## src/rtl/sdmf_pkg.sv

```systemverilog
// Shared definitions for the SDMF frame generator: FSM encoding,
// tdata field placement and the payload LFSR constants/step function.
package sdmf_pkg;

  // Frame generator sequencing states
  typedef enum logic [2:0] {
    ST_IDLE = 3'd0,
    ST_HDR  = 3'd1,
    ST_DATA = 3'd2,
    ST_GAP  = 3'd3,
    ST_DONE = 3'd4
  } sdmf_state_e;

  // tdata layout: payload byte at the bottom, then t, then s, zero above
  localparam int TDATA_BYTE_LSB = 0;
  localparam int TDATA_BYTE_W   = 8;
  localparam int TDATA_T_LSB    = 8;

  // Fibonacci LFSR x^16+x^14+x^13+x^11+1, right-shifting form:
  // feedback = q[0]^q[2]^q[3]^q[5], inserted at bit 15
  localparam logic [15:0] LFSR_SEED = 16'hACE1;
  localparam logic [15:0] LFSR_TAPS = 16'h002D;

  function automatic logic [15:0] lfsr16_next(input logic [15:0] q);
    return {^(q & LFSR_TAPS), q[15:1]};
  endfunction

endpackage

```

## src/rtl/sdmf_frame_gen_if.sv

```systemverilog
// Frame/stream bus between the SDMF generator (master) and the SDMF
// ingress under test (slave): frame window, header strobe with frame
// indices, and the AXI-Stream beat channel.
interface sdmf_frame_gen_if #(
  parameter int FDSTI_WIDTH = 32,
  parameter int FDSSI_WIDTH = 2,
  parameter int DATA_WIDTH  = 24
);
  logic                   frame_valid;
  logic                   FI_valid;
  logic [FDSTI_WIDTH-1:0] FDSTI;
  logic [FDSSI_WIDTH-1:0] FDSSI;
  logic                   tvalid;
  logic                   tready;
  logic                   tlast;
  logic [DATA_WIDTH-1:0]  tdata;

  modport master (
    output frame_valid, FI_valid, FDSTI, FDSSI, tvalid, tlast, tdata,
    input  tready
  );

  modport slave (
    input  frame_valid, FI_valid, FDSTI, FDSSI, tvalid, tlast, tdata,
    output tready
  );
endinterface

```

## src/rtl/sdmf_lfsr16.sv

```systemverilog
// 16-bit payload LFSR: loads the seed, advances one step per accepted beat.
module sdmf_lfsr16
  import sdmf_pkg::*;
(
  input  logic        clk,
  input  logic        reset,
  input  logic        load_i,
  input  logic        step_i,
  output logic [15:0] q_o
);

  logic [15:0] lfsr_q;

  // Seed on load, otherwise step when a beat is consumed
  always_ff @(posedge clk or posedge reset) begin
    if (reset) begin
      lfsr_q <= 16'h0000;
    end else if (load_i) begin
      lfsr_q <= LFSR_SEED;
    end else if (step_i) begin
      lfsr_q <= lfsr16_next(lfsr_q);
    end
  end

  assign q_o = lfsr_q;

endmodule

```

## src/rtl/sdmf_frame_gen.sv

```systemverilog
// SDMF frame generator: emits a run of num_frames frames, each a
// frame_valid window opened by a 1-cycle FI_valid header followed by
// 2^(S_BITS+T_BITS) AXI-S beats, with gap_cycles extra idle cycles
// between frames. Frame indices and payload come from a free-running
// beat counter that only reset clears.
// Optional build macro SDMF_GEN_LFSR_EN adds lfsr_mode_i, selecting an
// LFSR payload byte instead of the counter byte.
module sdmf_frame_gen
  import sdmf_pkg::*;
#(
  parameter int FDSTI_WIDTH = 32,
  parameter int FDSSI_WIDTH = 2,
  parameter int DATA_WIDTH  = 24,
  parameter int S_BITS      = 2,
  parameter int T_BITS      = 2,
  parameter int CNT_WIDTH   = 16,
  parameter int GAP_WIDTH   = 8
) (
  input  logic                 clk,
  input  logic                 reset,
  input  logic                 start_i,
  input  logic [CNT_WIDTH-1:0] num_frames_i,
  input  logic [GAP_WIDTH-1:0] gap_cycles_i,
`ifdef SDMF_GEN_LFSR_EN
  input  logic                 lfsr_mode_i,
`endif
  output logic                 busy_o,
  output logic                 done_o,
  output logic [CNT_WIDTH-1:0] frames_sent_o,
  sdmf_frame_gen_if.master     bus
);

  localparam int ST_W = S_BITS + T_BITS;
  localparam int BC_W = FDSTI_WIDTH + FDSSI_WIDTH + ST_W;

  sdmf_state_e          state_q;
  logic [BC_W-1:0]      bc_q;
  logic [BC_W-1:0]      bc_d;
  logic [CNT_WIDTH-1:0] frames_sent_q;
  logic [CNT_WIDTH-1:0] num_frames_q;
  logic [GAP_WIDTH-1:0] gap_cycles_q;
  logic [GAP_WIDTH-1:0] gap_cnt_q;
  logic                 busy_q;
  logic                 done_q;
  logic                 frame_valid_q;
  logic                 fi_valid_q;
  logic                 tvalid_q;
  logic                 tlast_q;
  logic                 beat_acc_s;
  logic                 start_ok_s;
  logic [7:0]           low_byte_s;
  logic [DATA_WIDTH-1:0] tdata_s;

  assign beat_acc_s = tvalid_q & bus.tready;
  assign start_ok_s = start_i & ((state_q == ST_IDLE) | (state_q == ST_DONE));

  // Beat counter advance: one step per accepted beat, natural wrap
  always_comb begin
    bc_d = bc_q;
    if (beat_acc_s) begin
      bc_d = bc_q + BC_W'(1);
    end else begin
      bc_d = bc_q;
    end
  end

  // Free-running beat counter register, cleared only by reset
  always_ff @(posedge clk or posedge reset) begin
    if (reset) begin
      bc_q <= '0;
    end else begin
      bc_q <= bc_d;
    end
  end

  // Run sequencing with registered framing, status and handshake outputs
  always_ff @(posedge clk or posedge reset) begin
    if (reset) begin
      state_q       <= ST_IDLE;
      frames_sent_q <= '0;
      num_frames_q  <= '0;
      gap_cycles_q  <= '0;
      gap_cnt_q     <= '0;
      busy_q        <= 1'b0;
      done_q        <= 1'b0;
      frame_valid_q <= 1'b0;
      fi_valid_q    <= 1'b0;
      tvalid_q      <= 1'b0;
      tlast_q       <= 1'b0;
    end else begin
      case (state_q)
        ST_IDLE, ST_DONE: begin
          if (start_ok_s) begin
            num_frames_q  <= num_frames_i;
            gap_cycles_q  <= gap_cycles_i;
            frames_sent_q <= '0;
            if (num_frames_i == '0) begin
              state_q <= ST_DONE;
              busy_q  <= 1'b0;
              done_q  <= 1'b1;
            end else begin
              state_q       <= ST_HDR;
              busy_q        <= 1'b1;
              done_q        <= 1'b0;
              frame_valid_q <= 1'b1;
              fi_valid_q    <= 1'b1;
            end
          end
        end
        ST_HDR: begin
          state_q    <= ST_DATA;
          fi_valid_q <= 1'b0;
          tvalid_q   <= 1'b1;
          tlast_q    <= &bc_q[ST_W-1:0];
        end
        ST_DATA: begin
          if (beat_acc_s) begin
            if (tlast_q) begin
              frames_sent_q <= frames_sent_q + CNT_WIDTH'(1);
              tvalid_q      <= 1'b0;
              tlast_q       <= 1'b0;
              frame_valid_q <= 1'b0;
              if (frames_sent_q + CNT_WIDTH'(1) == num_frames_q) begin
                state_q <= ST_DONE;
                busy_q  <= 1'b0;
                done_q  <= 1'b1;
              end else begin
                state_q   <= ST_GAP;
                gap_cnt_q <= gap_cycles_q;
              end
            end else begin
              tlast_q <= &bc_d[ST_W-1:0];
            end
          end
        end
        ST_GAP: begin
          if (gap_cnt_q == '0) begin
            state_q       <= ST_HDR;
            frame_valid_q <= 1'b1;
            fi_valid_q    <= 1'b1;
          end else begin
            gap_cnt_q <= gap_cnt_q - GAP_WIDTH'(1);
          end
        end
        default: begin
          state_q <= ST_IDLE;
        end
      endcase
    end
  end

`ifdef SDMF_GEN_LFSR_EN
  logic [15:0] lfsr_s;
  logic        lfsr_mode_q;

  sdmf_lfsr16 u_lfsr (
    .clk    (clk),
    .reset  (reset),
    .load_i (start_ok_s),
    .step_i (beat_acc_s),
    .q_o    (lfsr_s)
  );

  // Payload mode is fixed for the duration of a run
  always_ff @(posedge clk or posedge reset) begin
    if (reset) begin
      lfsr_mode_q <= 1'b0;
    end else if (start_ok_s) begin
      lfsr_mode_q <= lfsr_mode_i;
    end
  end

  assign low_byte_s = lfsr_mode_q ? lfsr_s[7:0] : bc_q[7:0];
`else
  assign low_byte_s = bc_q[7:0];
`endif

  // Assemble tdata from the beat counter fields; upper bits stay zero
  always_comb begin
    tdata_s = '0;
    tdata_s[TDATA_BYTE_LSB +: TDATA_BYTE_W]  = low_byte_s;
    tdata_s[TDATA_T_LSB +: T_BITS]           = bc_q[0 +: T_BITS];
    tdata_s[TDATA_T_LSB + T_BITS +: S_BITS]  = bc_q[T_BITS +: S_BITS];
  end

  assign bus.frame_valid = frame_valid_q;
  assign bus.FI_valid    = fi_valid_q;
  assign bus.FDSSI       = bc_q[ST_W +: FDSSI_WIDTH];
  assign bus.FDSTI       = bc_q[ST_W + FDSSI_WIDTH +: FDSTI_WIDTH];
  assign bus.tvalid      = tvalid_q;
  assign bus.tlast       = tlast_q;
  assign bus.tdata       = tdata_s;
  assign busy_o          = busy_q;
  assign done_o          = done_q;
  assign frames_sent_o   = frames_sent_q;

endmodule

```

## src/flat_wrapper.sv

```systemverilog
// flat-port wrapper written by rule: the top's interface ports become plain ports
module sdmf_frame_gen_flat import sdmf_pkg::*;
#(
  parameter int FDSTI_WIDTH = 32,
  parameter int FDSSI_WIDTH = 2,
  parameter int DATA_WIDTH  = 24,
  parameter int S_BITS      = 2,
  parameter int T_BITS      = 2,
  parameter int CNT_WIDTH   = 16,
  parameter int GAP_WIDTH   = 8
)
  (clk, reset, start_i, num_frames_i, gap_cycles_i, busy_o, done_o, frames_sent_o, bus_frame_valid, bus_FI_valid, bus_FDSTI, bus_FDSSI, bus_tvalid, bus_tlast, bus_tdata, bus_tready);
  sdmf_frame_gen_if #(.FDSTI_WIDTH(FDSTI_WIDTH), .FDSSI_WIDTH(FDSSI_WIDTH), .DATA_WIDTH(DATA_WIDTH)) bus_i ();
  input  logic clk;
  input  logic reset;
  input  logic start_i;
  input  logic [CNT_WIDTH-1:0] num_frames_i;
  input  logic [GAP_WIDTH-1:0] gap_cycles_i;
  output logic busy_o;
  output logic done_o;
  output logic [CNT_WIDTH-1:0] frames_sent_o;
  output wire logic [$bits(bus_i.frame_valid)-1:0] bus_frame_valid;
  output wire logic [$bits(bus_i.FI_valid)-1:0] bus_FI_valid;
  output wire logic [$bits(bus_i.FDSTI)-1:0] bus_FDSTI;
  output wire logic [$bits(bus_i.FDSSI)-1:0] bus_FDSSI;
  output wire logic [$bits(bus_i.tvalid)-1:0] bus_tvalid;
  output wire logic [$bits(bus_i.tlast)-1:0] bus_tlast;
  output wire logic [$bits(bus_i.tdata)-1:0] bus_tdata;
  input wire logic [$bits(bus_i.tready)-1:0] bus_tready;
  assign bus_frame_valid = bus_i.frame_valid;
  assign bus_FI_valid = bus_i.FI_valid;
  assign bus_FDSTI = bus_i.FDSTI;
  assign bus_FDSSI = bus_i.FDSSI;
  assign bus_tvalid = bus_i.tvalid;
  assign bus_tlast = bus_i.tlast;
  assign bus_tdata = bus_i.tdata;
  assign bus_i.tready = bus_tready;
  sdmf_frame_gen #(.FDSTI_WIDTH(FDSTI_WIDTH), .FDSSI_WIDTH(FDSSI_WIDTH), .DATA_WIDTH(DATA_WIDTH), .S_BITS(S_BITS), .T_BITS(T_BITS), .CNT_WIDTH(CNT_WIDTH), .GAP_WIDTH(GAP_WIDTH)) u_core (.clk(clk), .reset(reset), .start_i(start_i), .num_frames_i(num_frames_i), .gap_cycles_i(gap_cycles_i), .busy_o(busy_o), .done_o(done_o), .frames_sent_o(frames_sent_o), .bus(bus_i));
endmodule
```

## config.mk

```make
export PLATFORM = ihp-sg13g2
export DESIGN_NAME = sdmf_frame_gen_flat
export DESIGN_NICKNAME = d
export VERILOG_FILES = /design/src/rtl/sdmf_pkg.sv /design/src/rtl/sdmf_frame_gen_if.sv /design/src/rtl/sdmf_lfsr16.sv /design/src/rtl/sdmf_frame_gen.sv /design/src/flat_wrapper.sv
export SDC_FILE = /design/constraint.sdc
export NUM_CORES = 1
export LEC_CHECK = 0
export BUFFER_PORTS_ARGS = -buffer_cell sg13g2_buf_1
export CAP_MARGIN = 20
export CORE_ASPECT_RATIO = 0.8
export CORE_MARGIN = 22
export CORE_UTILIZATION = 51
export DETAILED_ROUTE_END_ITERATION = 10
export HOLD_SLACK_MARGIN = 0.06
export MAX_ROUTING_LAYER = Metal4
export PLACE_DENSITY = 0.78
export SYNTH_ARGS = -nofsm -noshare
export SYNTH_HDL_FRONTEND = slang
export SYNTH_SLANG_ARGS = --single-unit
```

## constraint.sdc

```tcl
create_clock -name clk -period 2.15 [get_ports clk]
set_input_delay 0.3225 -clock clk [delete_from_list [all_inputs] [get_ports clk]]
set_output_delay 0.3225 -clock clk [all_outputs]
set_load 0.05 [all_outputs]
```

== After elaboration in Yosys (flattened, before gate mapping) ==
Index checks and enable logic that the tools add are counted.

* Bits in read-only memories: 0
* Latch bits: 0
* Memories: 0
* Bits of input ports: 28
* Register bits: 95
* Output and inout port bits: 80
* Bits in writable memories: 0

* Add/sub/neg operators: 3
* Shifts and indexed selects: 0
* Muxes and demuxes: 40
* Divide/modulo/power cells: 0
* Multiply operators: 0
* Magnitude comparators: 0
* Reduce and logical (&&, ||, !) cells: 20
* Bitwise gates (word level): 3
* Equality and inequality tests: 13

{| class="wikitable"
|+ Operator list
! kind !! number
|-
| 16-bit two-way mux || 3
|-
| 38-bit by 1-bit adder with 38-bit output, second input constant || 1
|-
| 8-bit two-way mux || 4
|-
| 16-bit case mux with 2 select lines || 1
|-
| 4-bit AND reduction || 5
|-
| 3-bit two-way mux || 6
|-
| 1-bit two-way mux || 17
|-
| 16-bit by 1-bit adder with 16-bit output, second input constant || 1
|-
| 16-bit equality test || 1
|-
| 16-bit logical NOT || 1
|-
| 8-bit case mux with 2 select lines || 1
|-
| 3-bit case mux with 4 select lines || 1
|-
| 2-bit by 1-bit inequality test with 1-bit output, second input constant || 5
|-
| 5-bit AND reduction || 2
|-
| 8-bit logical NOT || 1
|-
| 1-bit case mux with 2 select lines || 4
|-
| 8-bit by 1-bit subtractor with 8-bit output, second input constant || 1
|-
| 3-bit by 2-bit equality test with 1-bit output, second input constant || 2
|-
| 2-bit inequality test, second input constant || 3
|-
| 1-bit case mux with 3 select lines || 2
|-
| 6-bit AND reduction || 1
|-
| 2-bit nonzero test || 3
|-
| 3-bit nonzero test || 2
|-
| 4-bit two-way mux || 1
|-
| 8 further kinds || 10
|}

== Logic depth before layout (Yosys ltp) ==
Gate-level depths: netlist of the first run.

* Depth after elaboration: 6
* Gate-level depth with buffers: 11
* Depth with buffers taken out: 7

== Least setup slack after synthesis of the first run ==
No wires, ideal clock.

* Path type: reg2reg
* From: register u_core.frames_sent_q[6] (netlist: u_core.frames_sent_o[6])
* To: register u_core.gap_cnt_q[5]
* Clock period less this slack: 1.901 ns
* Setup slack: 0.249 ns
* Setup time: 0.124 ns
* Arrival time: 1.777 ns
* Stages on the path, launching flop included: 10
* Cell sequence: dfrbpq_1 > buf_4 > nand4_1 > buf_4 > nor4_2 > mux2_1 > nand4_1 > nor4_2 > a221oi_1 > or4_1

* Word-level cells in the longest chain between the ends: 4

{| class="wikitable"
|+ Ends and longest elaborated chain
! what !! RTL line !! RTL
|-
| start, declared || sdmf_frame_gen.sv:39 || <nowiki>logic [CNT_WIDTH-1:0] frames_sent_q;</nowiki>
|-
| start signal, assigned || sdmf_frame_gen.sv:119 || <nowiki>frames_sent_q <= frames_sent_q + CNT_WIDTH'(1);</nowiki>
|-
| 16-bit by 1-bit adder with 16-bit output || sdmf_frame_gen.sv:123 || <nowiki>if (frames_sent_q + CNT_WIDTH'(1) == num_frames_q) begin</nowiki>
|-
| 16-bit equality test || sdmf_frame_gen.sv:123 ||
|-
| 2-bit inequality test (no line) || n/a ||
|-
| 5-bit AND reduction (no line) || n/a ||
|-
| end signal, assigned || sdmf_frame_gen.sv:129 || <nowiki>gap_cnt_q <= gap_cycles_q;</nowiki>
|-
| end signal, assigned || sdmf_frame_gen.sv:142 || <nowiki>gap_cnt_q <= gap_cnt_q - GAP_WIDTH'(1);</nowiki>
|-
| end, declared || sdmf_frame_gen.sv:42 || <nowiki>logic [GAP_WIDTH-1:0] gap_cnt_q;</nowiki>
|}

Every way passes these cells.
A chain may end at the register's enable or synchronous reset.

== Worst setup path in the final report of the first run ==
* From: register u_core.frames_sent_q[6] (netlist: u_core.frames_sent_o[6])
* To: register u_core.gap_cnt_q[3]

Same word-level chain as after synthesis.

==> results of run 1 <==
==> where the power goes <==
part	switching, uW	internal, uW
registers	293	3020
clock network	523	1110
logic	1000	634
==> critical path: cells and delay by family, from the launching register on <==
kind	cells	cell delay [ns]
and+or+nand+nor	6	0.98
muxes	1	0.18
buffers and inverters	3	0.45
DFF	1	0.26
==> timing repair <==
item,in CTS,in global routing
setup buffers,0,2
gates resized for setup,0,1
hold buffers,0,0
setup endpoints to repair,0,4
==> sequential cells by signal, summed over array words and instances (netlist names) <==
| signal | cells |
|---|---|
| u_core.bc_q | 38 |
| u_core.bus.tlast | 1 |
| u_core.gap_cnt_q | 8 |
| u_core.bus.FI_valid | 1 |
| u_core.done_o | 1 |
| u_core.bus.frame_valid | 1 |
| u_core.state_q | 3 |
| u_core.busy_o | 1 |
| u_core.frames_sent_o | 16 |
| u_core.num_frames_q | 16 |
| u_core.bus.tvalid | 1 |
| u_core.gap_cycles_q | 8 |
==> logic make-up (layout without fill, tap and decap cells) <==
| family | Yosys count | in the layout | share of synthesized area |
|---|---|---|---|
| and+or+nand+nor | 232 | 232 | 0.229 |
| DFF | 95 | 95 | 0.488 |
| AOI/OAI and AO/OA | 88 | 88 | 0.0911 |
| buffers and inverters | 74 | 175 | 0.0622 |
| xor gates and xnor gates | 50 | 50 | 0.0761 |
| muxes | 28 | 28 | 0.0533 |
| other | 1 | 12 | 0.000761 |
==> placed cells by master (no fill, tap or decap), types with 16 or more instances in the layout <==
| cell type | count |
|---|---|
| buf_1 | 136 |
| dfrbpq_1 | 95 |
| o21ai_1 | 44 |
| nor2_1 | 43 |
| nand2_1 | 36 |
| nand3_1 | 34 |
| xnor2_1 | 32 |
| mux2_1 | 28 |
| a21oi_1 | 26 |
| nand4_1 | 22 |
| xor2_1 | 18 |
| nor2b_1 | 17 |
| buf_16 | 16 |
==> stage by stage <==
| step | power (uW) | hold WS [ns] | setup WS [ns] | std cells |
|---|---|---|---|---|
| 2_1_floorplan | 4570 | 0.285 | 0.249 | 579 |
| 5_1_grt | 6870 | 0.189 | 0.0169 | 680 |
| 4_1_cts | 6620 | 0.200 | 0.169 | 678 |
| 3_5_place_dp | 4960 | 0.277 | 0.214 | 660 |
| 3_3_place_gp | 4900 | 0.274 | 0.261 | 660 |
| 6_report | 6590 | 0.212 | 0.150 | 680 |
==> metal layers <==
metal   up-vias  routed length (microns)
Metal1     2240                        -
Metal2     2011                     9380
Metal3      110                     9280
Metal4        0                      557
Metal5        -                        0
==> final cells by class <==
cell class,instances,area (sq um),area share
Inverter,15,83.5,0.00765
Clock inverter,1,5.44,0.000499
Tie cell,12,87.1,0.00798
Clock buffer,17,749,0.0687
Multi-Input combinational cell,398,4290,0.393
Sequential cell,95,4650,0.426
Timing Repair Buffer,142,1050,0.0959
==> worst paths after layout <==
| path | start | endpoint | slack (ns) | cells after the start |
|---|---|---|---|---|
| setup / recovery | u_core.frames_sent_o[6] | u_core.gap_cnt_q[3] | 0.15 | 10 |
| hold / removal | gap_cycles_i[2] | u_core.gap_cycles_q[2] | 0.21 | 2 |
| setup reg to reg | u_core.frames_sent_o[6] | u_core.gap_cnt_q[3] | 0.15 | 10 |
| hold reg to reg | u_core.bc_q[29] | u_core.bc_q[29] | 0.29 | 1 |
| max in group asynchronous | reset | u_core.num_frames_q[3] | 1.28 | 5 |
| min in group asynchronous | reset | u_core.bc_q[11] | 0.27 | 2 |
==> results.ini, run 1 <==
[sta]
finClkSkew_ns=0.0161
setup_tns_ns=0
clock.fmax_mhz=500
finalCritPeriodShare=0.930
maxSlewHeadroom=0.822
hold_violations=0
setup_viol=0
drv_slew=0
drv_fanout=1
fin_crit_ns=2.00
grt_setup_unrepaired=no
worst_pin_slew_ns=0.447

[placed_design]
dpl_cell_area_sq_um=10100
place_congestion=0.697
hpwlAfterDp_microns=15100
portBuffers=95

[critical_path]
crit_path_start_kind=flop
critical_path_arrival_ns=2.18
criticalPathCategory=reg -> reg
crit_path_max_fanout=8
cp_cell_sequence=nand4_1 > buf_1 > nor4_2 > mux2_1 > nand4_1 > nor4_2 > buf_2 > buf_1 > nand4_1 > nand3_1
cpMostUsedCell=nand4_1
required_ns=2.33
cp-end-kind=flop
cp_slowest_stage_delay_ns=0.26
slowest_stage=dfrbpq_1

[yosys]
synth.area.top_cells=dfrbpq_1, mux2_1, xnor2_1, o21ai_1, buf_1
synthTopCellsByCount=dfrbpq_1, buf_1, o21ai_1
yosysSeqAreaShare=0.488
ys_types=32
synth_seq_cells=95
synthFlopType=dfrbpq_1
yosys_warnings=1
synth_area_sq_um=9540
yosysTopAreaCell=dfrbpq_1
netlist_instances=568
synth_most_common_cell=dfrbpq_1
yosysTopAreaCellShare=0.488
syn_area_per_cell_sq_um=16.8

[routing]
drtIter0Drc=278
drt-total-wl_microns=19200
viasPerCell=6.41
vias=4361
wl_per_cell_microns=28.3
postRouteAntennaNets=0
drt-pass1-iter-count=5
route.detailed.drc=0

[clocking]
ctsLongestPathBuffers=2
path_clk_slew_ns=0.03
root_buffer=buf_8
clk_latency_ns=0.30
clock-sinks=95
cts_max_level=4
tritoncts=done
cts_buffers=17

[global_route]
grt_pass1_wl_microns=30300
antenna_found_initial=0
metal3_usage=0.135
gr-total-overflow=0
busiest_layer=Metal2
grt_util_metal2=0.186
grt_max_degree=17
metal4_usage=0.00162
grt_pass1_vias=4488
grt_use_total=0.110

[die]
initial_core_util=0.517
die_w_microns=197
io-pin-count=108
dieArea_sq_um=32800
die_h_microns=166
rows=32
nWellTaps=0
core_area_sq_um=18500

[final_layout]
utilization=0.591
area_growth_pct=14.4
final_nets=709
design_area_sq_um=10900
drive_above_1_share=0.0441
antenna_cells=0
num-fill-cells=960

[status]
status=finished with violations
violations=max-fanout violations

[power_and_ir_drop]
max-vdd-ir-drop_v=0.00490
power-per-cell-area_nw_per_um2=604
power_leakage_uw=0.535

[worst_hold_path]
hp-class=in -> reg

[job]
maxCapViolations=0

(Power assumes the default switching activity.)
==> run 2: changes to the inputs <==
Settings changed: CORE_UTILIZATION 51 to 25, PLACE_DENSITY 0.78 to default.
==> results.ini, run 2 (synthesis gave the netlist of run 1 again) <==
[power_and_ir_drop]
p_seq_frac=0.502  ; about the same
max-vdd-ir-drop_v=0.00747  ; +52%
intPower_uw=4770  ; about the same
power.switching_uw=1860  ; +1.9%
pwr-share-comb=0.248  ; about the same
power-per-cell-area_nw_per_um2=607  ; +0.58%
clockPowerShare=0.250  ; about the same
power_leakage_uw=1.74  ; +220%
power.total_uw=6630  ; +0.56%
p_sw_frac=0.280  ; +0.00381

[critical_path]
crit_path_start_kind=flop
required_ns=2.31  ; -0.02 ns
crit_path_max_fanout=8  ; unchanged
cp-end-kind=flop
criticalPathCategory=reg -> reg
critical_path_arrival_ns=2.12  ; -0.06 ns

[sta]
drv_fanout=1  ; unchanged
grt_setup_unrepaired=no
drv_slew=0  ; unchanged
hold_violations=0  ; unchanged
finClkSkew_ns=0.00698  ; -0.00912 ns
maxSlewHeadroom=0.815  ; -0.00663
setup_tns_ns=0  ; unchanged
fin_crit_ns=1.96  ; -0.0429 ns
hold_ws_ns=0.215  ; +0.00311 ns
finalCritPeriodShare=0.910  ; -0.0199
setup_viol=0  ; unchanged
clock.fmax_mhz=511  ; +2.2%
worst_pin_slew_ns=0.464  ; +0.0166 ns

[job]
maxCapViolations=0  ; unchanged

[final_layout]
layout_common_cells=buf_1, dfrbpq_1, o21ai_1, nor2_1, nand2_1
largest-register=u_core.bc_q
largest_reg_flops=38  ; unchanged
utilization=0.288  ; -0.303
drive_above_1_share=0.0367  ; -0.00746
antenna_cells=0  ; unchanged
final_nets=711  ; +0.28%
num-fill-cells=2549  ; +170%
final_common_cell=buf_1
area_growth_pct=14.4  ; about the same

[routing]
route.detailed.drc=0  ; unchanged
vias=4220  ; -3.2%
drt-total-wl_microns=20300  ; +5.9%
wl_per_cell_microns=29.8  ; +5.6%
drt-pass1-iter-count=4  ; -1
postRouteAntennaNets=0  ; unchanged
viasPerCell=6.19  ; -3.5%
drtIter0Drc=160  ; -42%

[placed_design]
portBuffers=95  ; unchanged
place_congestion=0.684  ; -1.8%
hpwlAfterDp_microns=16400  ; +8.7%

[clocking]
clock-sinks=95  ; unchanged
holdBufCountCts=0  ; unchanged
path_clk_slew_ns=0.03  ; about the same
tritoncts=done
cts-resized-gates=0  ; unchanged
cts_setup_buffers=0  ; unchanged
root_buffer=buf_8
cts_buffers=17  ; unchanged
clk_latency_ns=0.30  ; about the same
cts_max_level=4  ; unchanged
ctsLongestPathBuffers=2  ; unchanged

[global_route]
grt_pass1_vias=4424  ; -1.4%
antenna_found_initial=0  ; unchanged
grt_max_degree=17  ; unchanged
gr-total-overflow=0  ; unchanged
grt_use_total=0.0650  ; -0.0450
grt_pass1_wl_microns=30400  ; +0.45%

[die]
initial_core_util=0.252  ; -0.265
die_h_microns=219  ; +32%
rows=46  ; +44%
core_area_sq_um=37900  ; +110%
die_w_microns=262  ; +33%
nWellTaps=0  ; unchanged
dieArea_sq_um=57400  ; +75%
io-pin-count=108  ; unchanged

[worst_hold_path]
hp-class=in -> reg

[status]
status=finished with violations
violations=max-fanout violations

run 2: cell types whose count changed in the layout (fill, tap and decap cells not counted), sizes merged:
cell / before / now
buf: 159 / 161
run 2: area by class of cell:
cell class	count	area (sq um)	area share
Clock inverter	1	5.44	0.000499
Clock buffer	17	749	0.0687
Multi-Input combinational cell	398	4290	0.393
Tie cell	12	87.1	0.00798
Sequential cell	95	4650	0.426
Timing Repair Buffer	144	1050	0.0961
Inverter	15	83.5	0.00765
run 2: path summary, 6_finish.rpt:
check                                        start  slack [ns]                     end  depth (start not counted)
max                        u_core.frames_sent_o[6]        0.19     u_core.gap_cnt_q[2]                          9
min                                gap_cycles_i[0]        0.21  u_core.gap_cycles_q[0]                          2
max reg2reg                u_core.frames_sent_o[6]        0.19     u_core.gap_cnt_q[2]                          9
min reg2reg                 u_core.bus.frame_valid        0.28  u_core.bus.frame_valid                          2
max in group asynchronous                    reset        1.23  u_core.num_frames_q[7]                          5
min in group asynchronous                    reset        0.30         u_core.bc_q[14]                          2
run 2: routing by layer:
layer	vias to the layer above	GRT usage	wire length, microns
Metal1	2240	-	-
Metal2	1915	0.0972	9240
Metal3	65	0.0898	10800
Metal4	0	0.000913	351
Metal5	-	-	0
run 2: worst max-delay path: stages (launching register included):
cell      delay, ns
dfrbpq_1       0.26
nand4_1        0.16
buf_1          0.19
nor4_2         0.24
mux2_1         0.16
nand4_1        0.18
or4_1          0.29
buf_1          0.13
o21ai_1        0.11
nand4_1        0.12
run 2: power by group through the flow:
stage,clock [uW],combinational [uW],sequential (uW)
2_1_floorplan,0,1150,3420
3_3_place_gp,0,1640,3350
3_5_place_dp,0,1640,3350
4_1_cts,1680,1650,3330
5_1_grt,1750,1790,3380
6_report,1660,1640,3320
run 2: metrics by stage:
stage	setup slack [ns]	cell area, sq um	cells
floorplan	0.249	9620	579
global placement	0.328	10200	664
detailed placement	0.216	10200	664
CTS	0.209	10900	682
global route	0.0604	10900	682
finish	0.193	10900	682
==> run 3: changes to the inputs <==
Settings changed: ABC_AREA from default to 1.
==> results.ini, run 3 <==
[status]
status=finished with violations
violations=max-fanout violations

[yosys]
synth_most_common_cell=dfrbpq_1
ys_types=29  ; -9.4%
netlist_instances=523  ; -7.9%
yosys_warnings=1  ; unchanged
syn_area_per_cell_sq_um=16.6  ; -0.92%
synth_area_sq_um=8700  ; -8.8%
synthFlopType=dfrbpq_1
synth_seq_cells=95  ; unchanged
yosysTopAreaCellShare=0.535  ; +0.0469
yosysTopAreaCell=dfrbpq_1
synthTopCellsByCount=dfrbpq_1, nand2_1, inv_1
synth.area.top_cells=dfrbpq_1, xnor2_1, nand2_1, nor2_1, inv_1
yosysSeqAreaShare=0.535  ; +0.0469

[critical_path]
crit_path_max_fanout=8  ; unchanged
required_ns=2.33  ; +0.02 ns
r2r_slack_ns=0.09  ; -0.11 ns
regToRegStartpoint=u_core.frames_sent_o[0]
reg2reg_to=u_core.gap_cnt_q[4]
criticalPathCategory=reg -> reg
crit_path_start_kind=flop
reg2regPathDepth=16  ; +7
cp-end-kind=flop
crit_end=u_core.gap_cnt_q[4]
cp-startpoint=u_core.frames_sent_o[0]
critical_path_arrival_ns=2.24  ; +0.12 ns

[sta]
drv_slew=0  ; unchanged
setup_tns_ns=0  ; unchanged
hold_violations=0  ; unchanged
finalCritPeriodShare=0.960  ; +0.0497
fin_crit_ns=2.06  ; +0.107 ns
clock.fmax_mhz=484  ; -5.2%
worst_pin_slew_ns=0.296  ; -0.168 ns
hold_ws_ns=0.212  ; -0.00344 ns
drv_fanout=1  ; unchanged
setup_viol=0  ; unchanged
setup_ws_ns=0.0857  ; -0.107 ns
maxSlewHeadroom=0.882  ; +0.0670
finClkSkew_ns=0.00296  ; -0.00402 ns

[routing]
postRouteAntennaNets=0  ; unchanged
route.detailed.drc=0  ; unchanged
vias=3759  ; -11%
metal2_length_microns=9140  ; -1.2%
drt-pass1-iter-count=4  ; unchanged
dr_wl_metal3_microns=8430  ; -22%
drt-total-wl_microns=17900  ; -12%
wl_per_cell_microns=26.5  ; -11%
drtIter0Drc=153  ; -4.4%
wl_metal4_microns=296  ; -16%
viasPerCell=5.57  ; -10%

[global_route]
antenna_found_initial=0  ; unchanged
grt_pass1_wl_microns=26900  ; -11%
grt_pass1_vias=3978  ; -10%
grt_use_total=0.0619  ; -0.00305
grt_max_degree=17  ; unchanged
gr-total-overflow=0  ; unchanged

[clocking]
clock-sinks=95  ; unchanged
path_clk_slew_ns=0.03  ; about the same
root_buffer=buf_8
cts_max_level=4  ; unchanged
clk_latency_ns=0.30  ; about the same
ctsLongestPathBuffers=2  ; unchanged
tritoncts=done
cts_buffers=17  ; unchanged
holdBufCountCts=0  ; unchanged

[final_layout]
layout_common_cells=buf_1, dfrbpq_1, nand2_1, inv_1, nor2_1
final_common_cell=buf_1
fin_cells=675  ; -1.0%
final_nets=704  ; -0.98%
drive_above_1_share=0.101  ; +0.0641
utilization=0.309  ; +0.0207
largest-register=u_core.bc_q
area_growth_pct=20.1
num-fill-cells=2244  ; -12%
largest_reg_flops=38  ; unchanged
antenna_cells=0  ; unchanged

[power_and_ir_drop]
power.switching_uw=1960  ; +5.5%
p_sw_frac=0.290  ; +0.0100
p_seq_frac=0.486  ; -0.016
power_leakage_uw=1.52  ; -13%
pwr-share-comb=0.269  ; +0.021
clockPowerShare=0.245  ; -0.005
power-per-cell-area_nw_per_um2=646  ; +6.4%
intPower_uw=4790  ; +0.45%
max-vdd-ir-drop_v=0.00858  ; +15%

[die]
core_area_sq_um=33900  ; -11%
die_w_microns=253  ; -3.7%
rows=43  ; -6.5%
die_h_microns=211  ; -3.6%
initial_core_util=0.257  ; +0.00527
nWellTaps=0  ; unchanged
io-pin-count=108  ; unchanged
dieArea_sq_um=53300  ; -7.2%

[job]
maxCapViolations=0  ; unchanged

[worst_hold_path]
hp-class=in -> reg

[placed_design]
place_congestion=0.665  ; -2.8%
dp_cells=640  ; -3.6%
portBuffers=95  ; unchanged
hpwlAfterDp_microns=14100  ; -14%
dp_slack_ns=0.0436  ; -0.173 ns

==> run 3: metrics by stage <==
| stage | total power, uW | cell area, sq um |
|---|---|---|
| global route | 7080 | 10500 |
| detailed placement | 5070 | 9500 |
| global placement | 5050 | 9500 |
| finish | 6750 | 10500 |
| CTS | 6750 | 10300 |
| floorplan | 4650 | 8790 |
==> run 3: worst min-delay path by stage <==
stage | cells after the start | start | endpoint
3_5_place_dp | 1 | u_core.bc_q[37] | u_core.bc_q[37]
4_1_cts | 3 | gap_cycles_i[3] | u_core.gap_cycles_q[3]
3_3_place_gp | 1 | u_core.bc_q[37] | u_core.bc_q[37]
2_1_floorplan | 2 | u_core.gap_cycles_q[3] | u_core.gap_cycles_q[3]
6_report | 3 | gap_cycles_i[6] | u_core.gap_cycles_q[6]
5_1_grt | 3 | gap_cycles_i[3] | u_core.gap_cycles_q[3]
==> run 3: logic make-up after synthesis <==
group / count (synthesis) / share of synthesized area
other cells: 1 / 0.000834
xor+xnor: 52 / 0.0867
simple gates: 215 / 0.217
compound gates: 60 / 0.0646
mux: 14 / 0.0292
buf+inv: 86 / 0.0665
flops: 95 / 0.535
==> run 3: timing repair <==
item / CTS / global route
pin swaps: 0 / 8
cloned: 0 / 0
setup buffers: 1 / 16
resized for setup: 0 / 13
endpoints found under the setup margin: 1 / 14
==> run 3: critical path, stage by stage (launching register included) <==
cell and delay, ns:
dfrbpq_2 0.20, nand3_1 0.12, nor3_2 0.16, nand4_1 0.14, buf_2 0.11, nor3_2 0.11, nand4_1 0.13, buf_2 0.13
xnor2_1 0.12, xnor2_1 0.14, nor3_2 0.11, nand3_1 0.15, buf_1 0.11, nand2_2 0.04, buf_8 0.09, nand2_2 0.05
nand2_2 0.03
==> run 3: layout make-up <==
class / count / area (sq um) / share of cell area
multi-input cells: 341 / 3480 / 0.333
repair buffers: 153 / 1160 / 0.111
flip-flops and latches: 95 / 4660 / 0.446
tie cells: 12 / 87.1 / 0.00833
clock inverters: 1 / 5.44 / 0.000521
clock buffers: 17 / 749 / 0.0717
inverters: 56 / 312 / 0.0299
==> run 3: power groups by stage <==
stage	logic, uW	clock network [uW]	registers, uW
after floorplan	1160	0	3490
after global placement	1750	0	3300
after detailed placement	1770	0	3300
after CTS	1790	1690	3280
after global routing	2000	1750	3330
final	1820	1650	3280
==> run 3: layer usage <==
layer | vias to the layer above | global-route usage | share of wire
Metal1 | 2045 | - | -
Metal2 | 1665 | 0.103 | 0.51
Metal3 | 49 | 0.0780 | 0.47
Metal4 | 0 | 0 | 0.017
Metal5 | - | - | 0
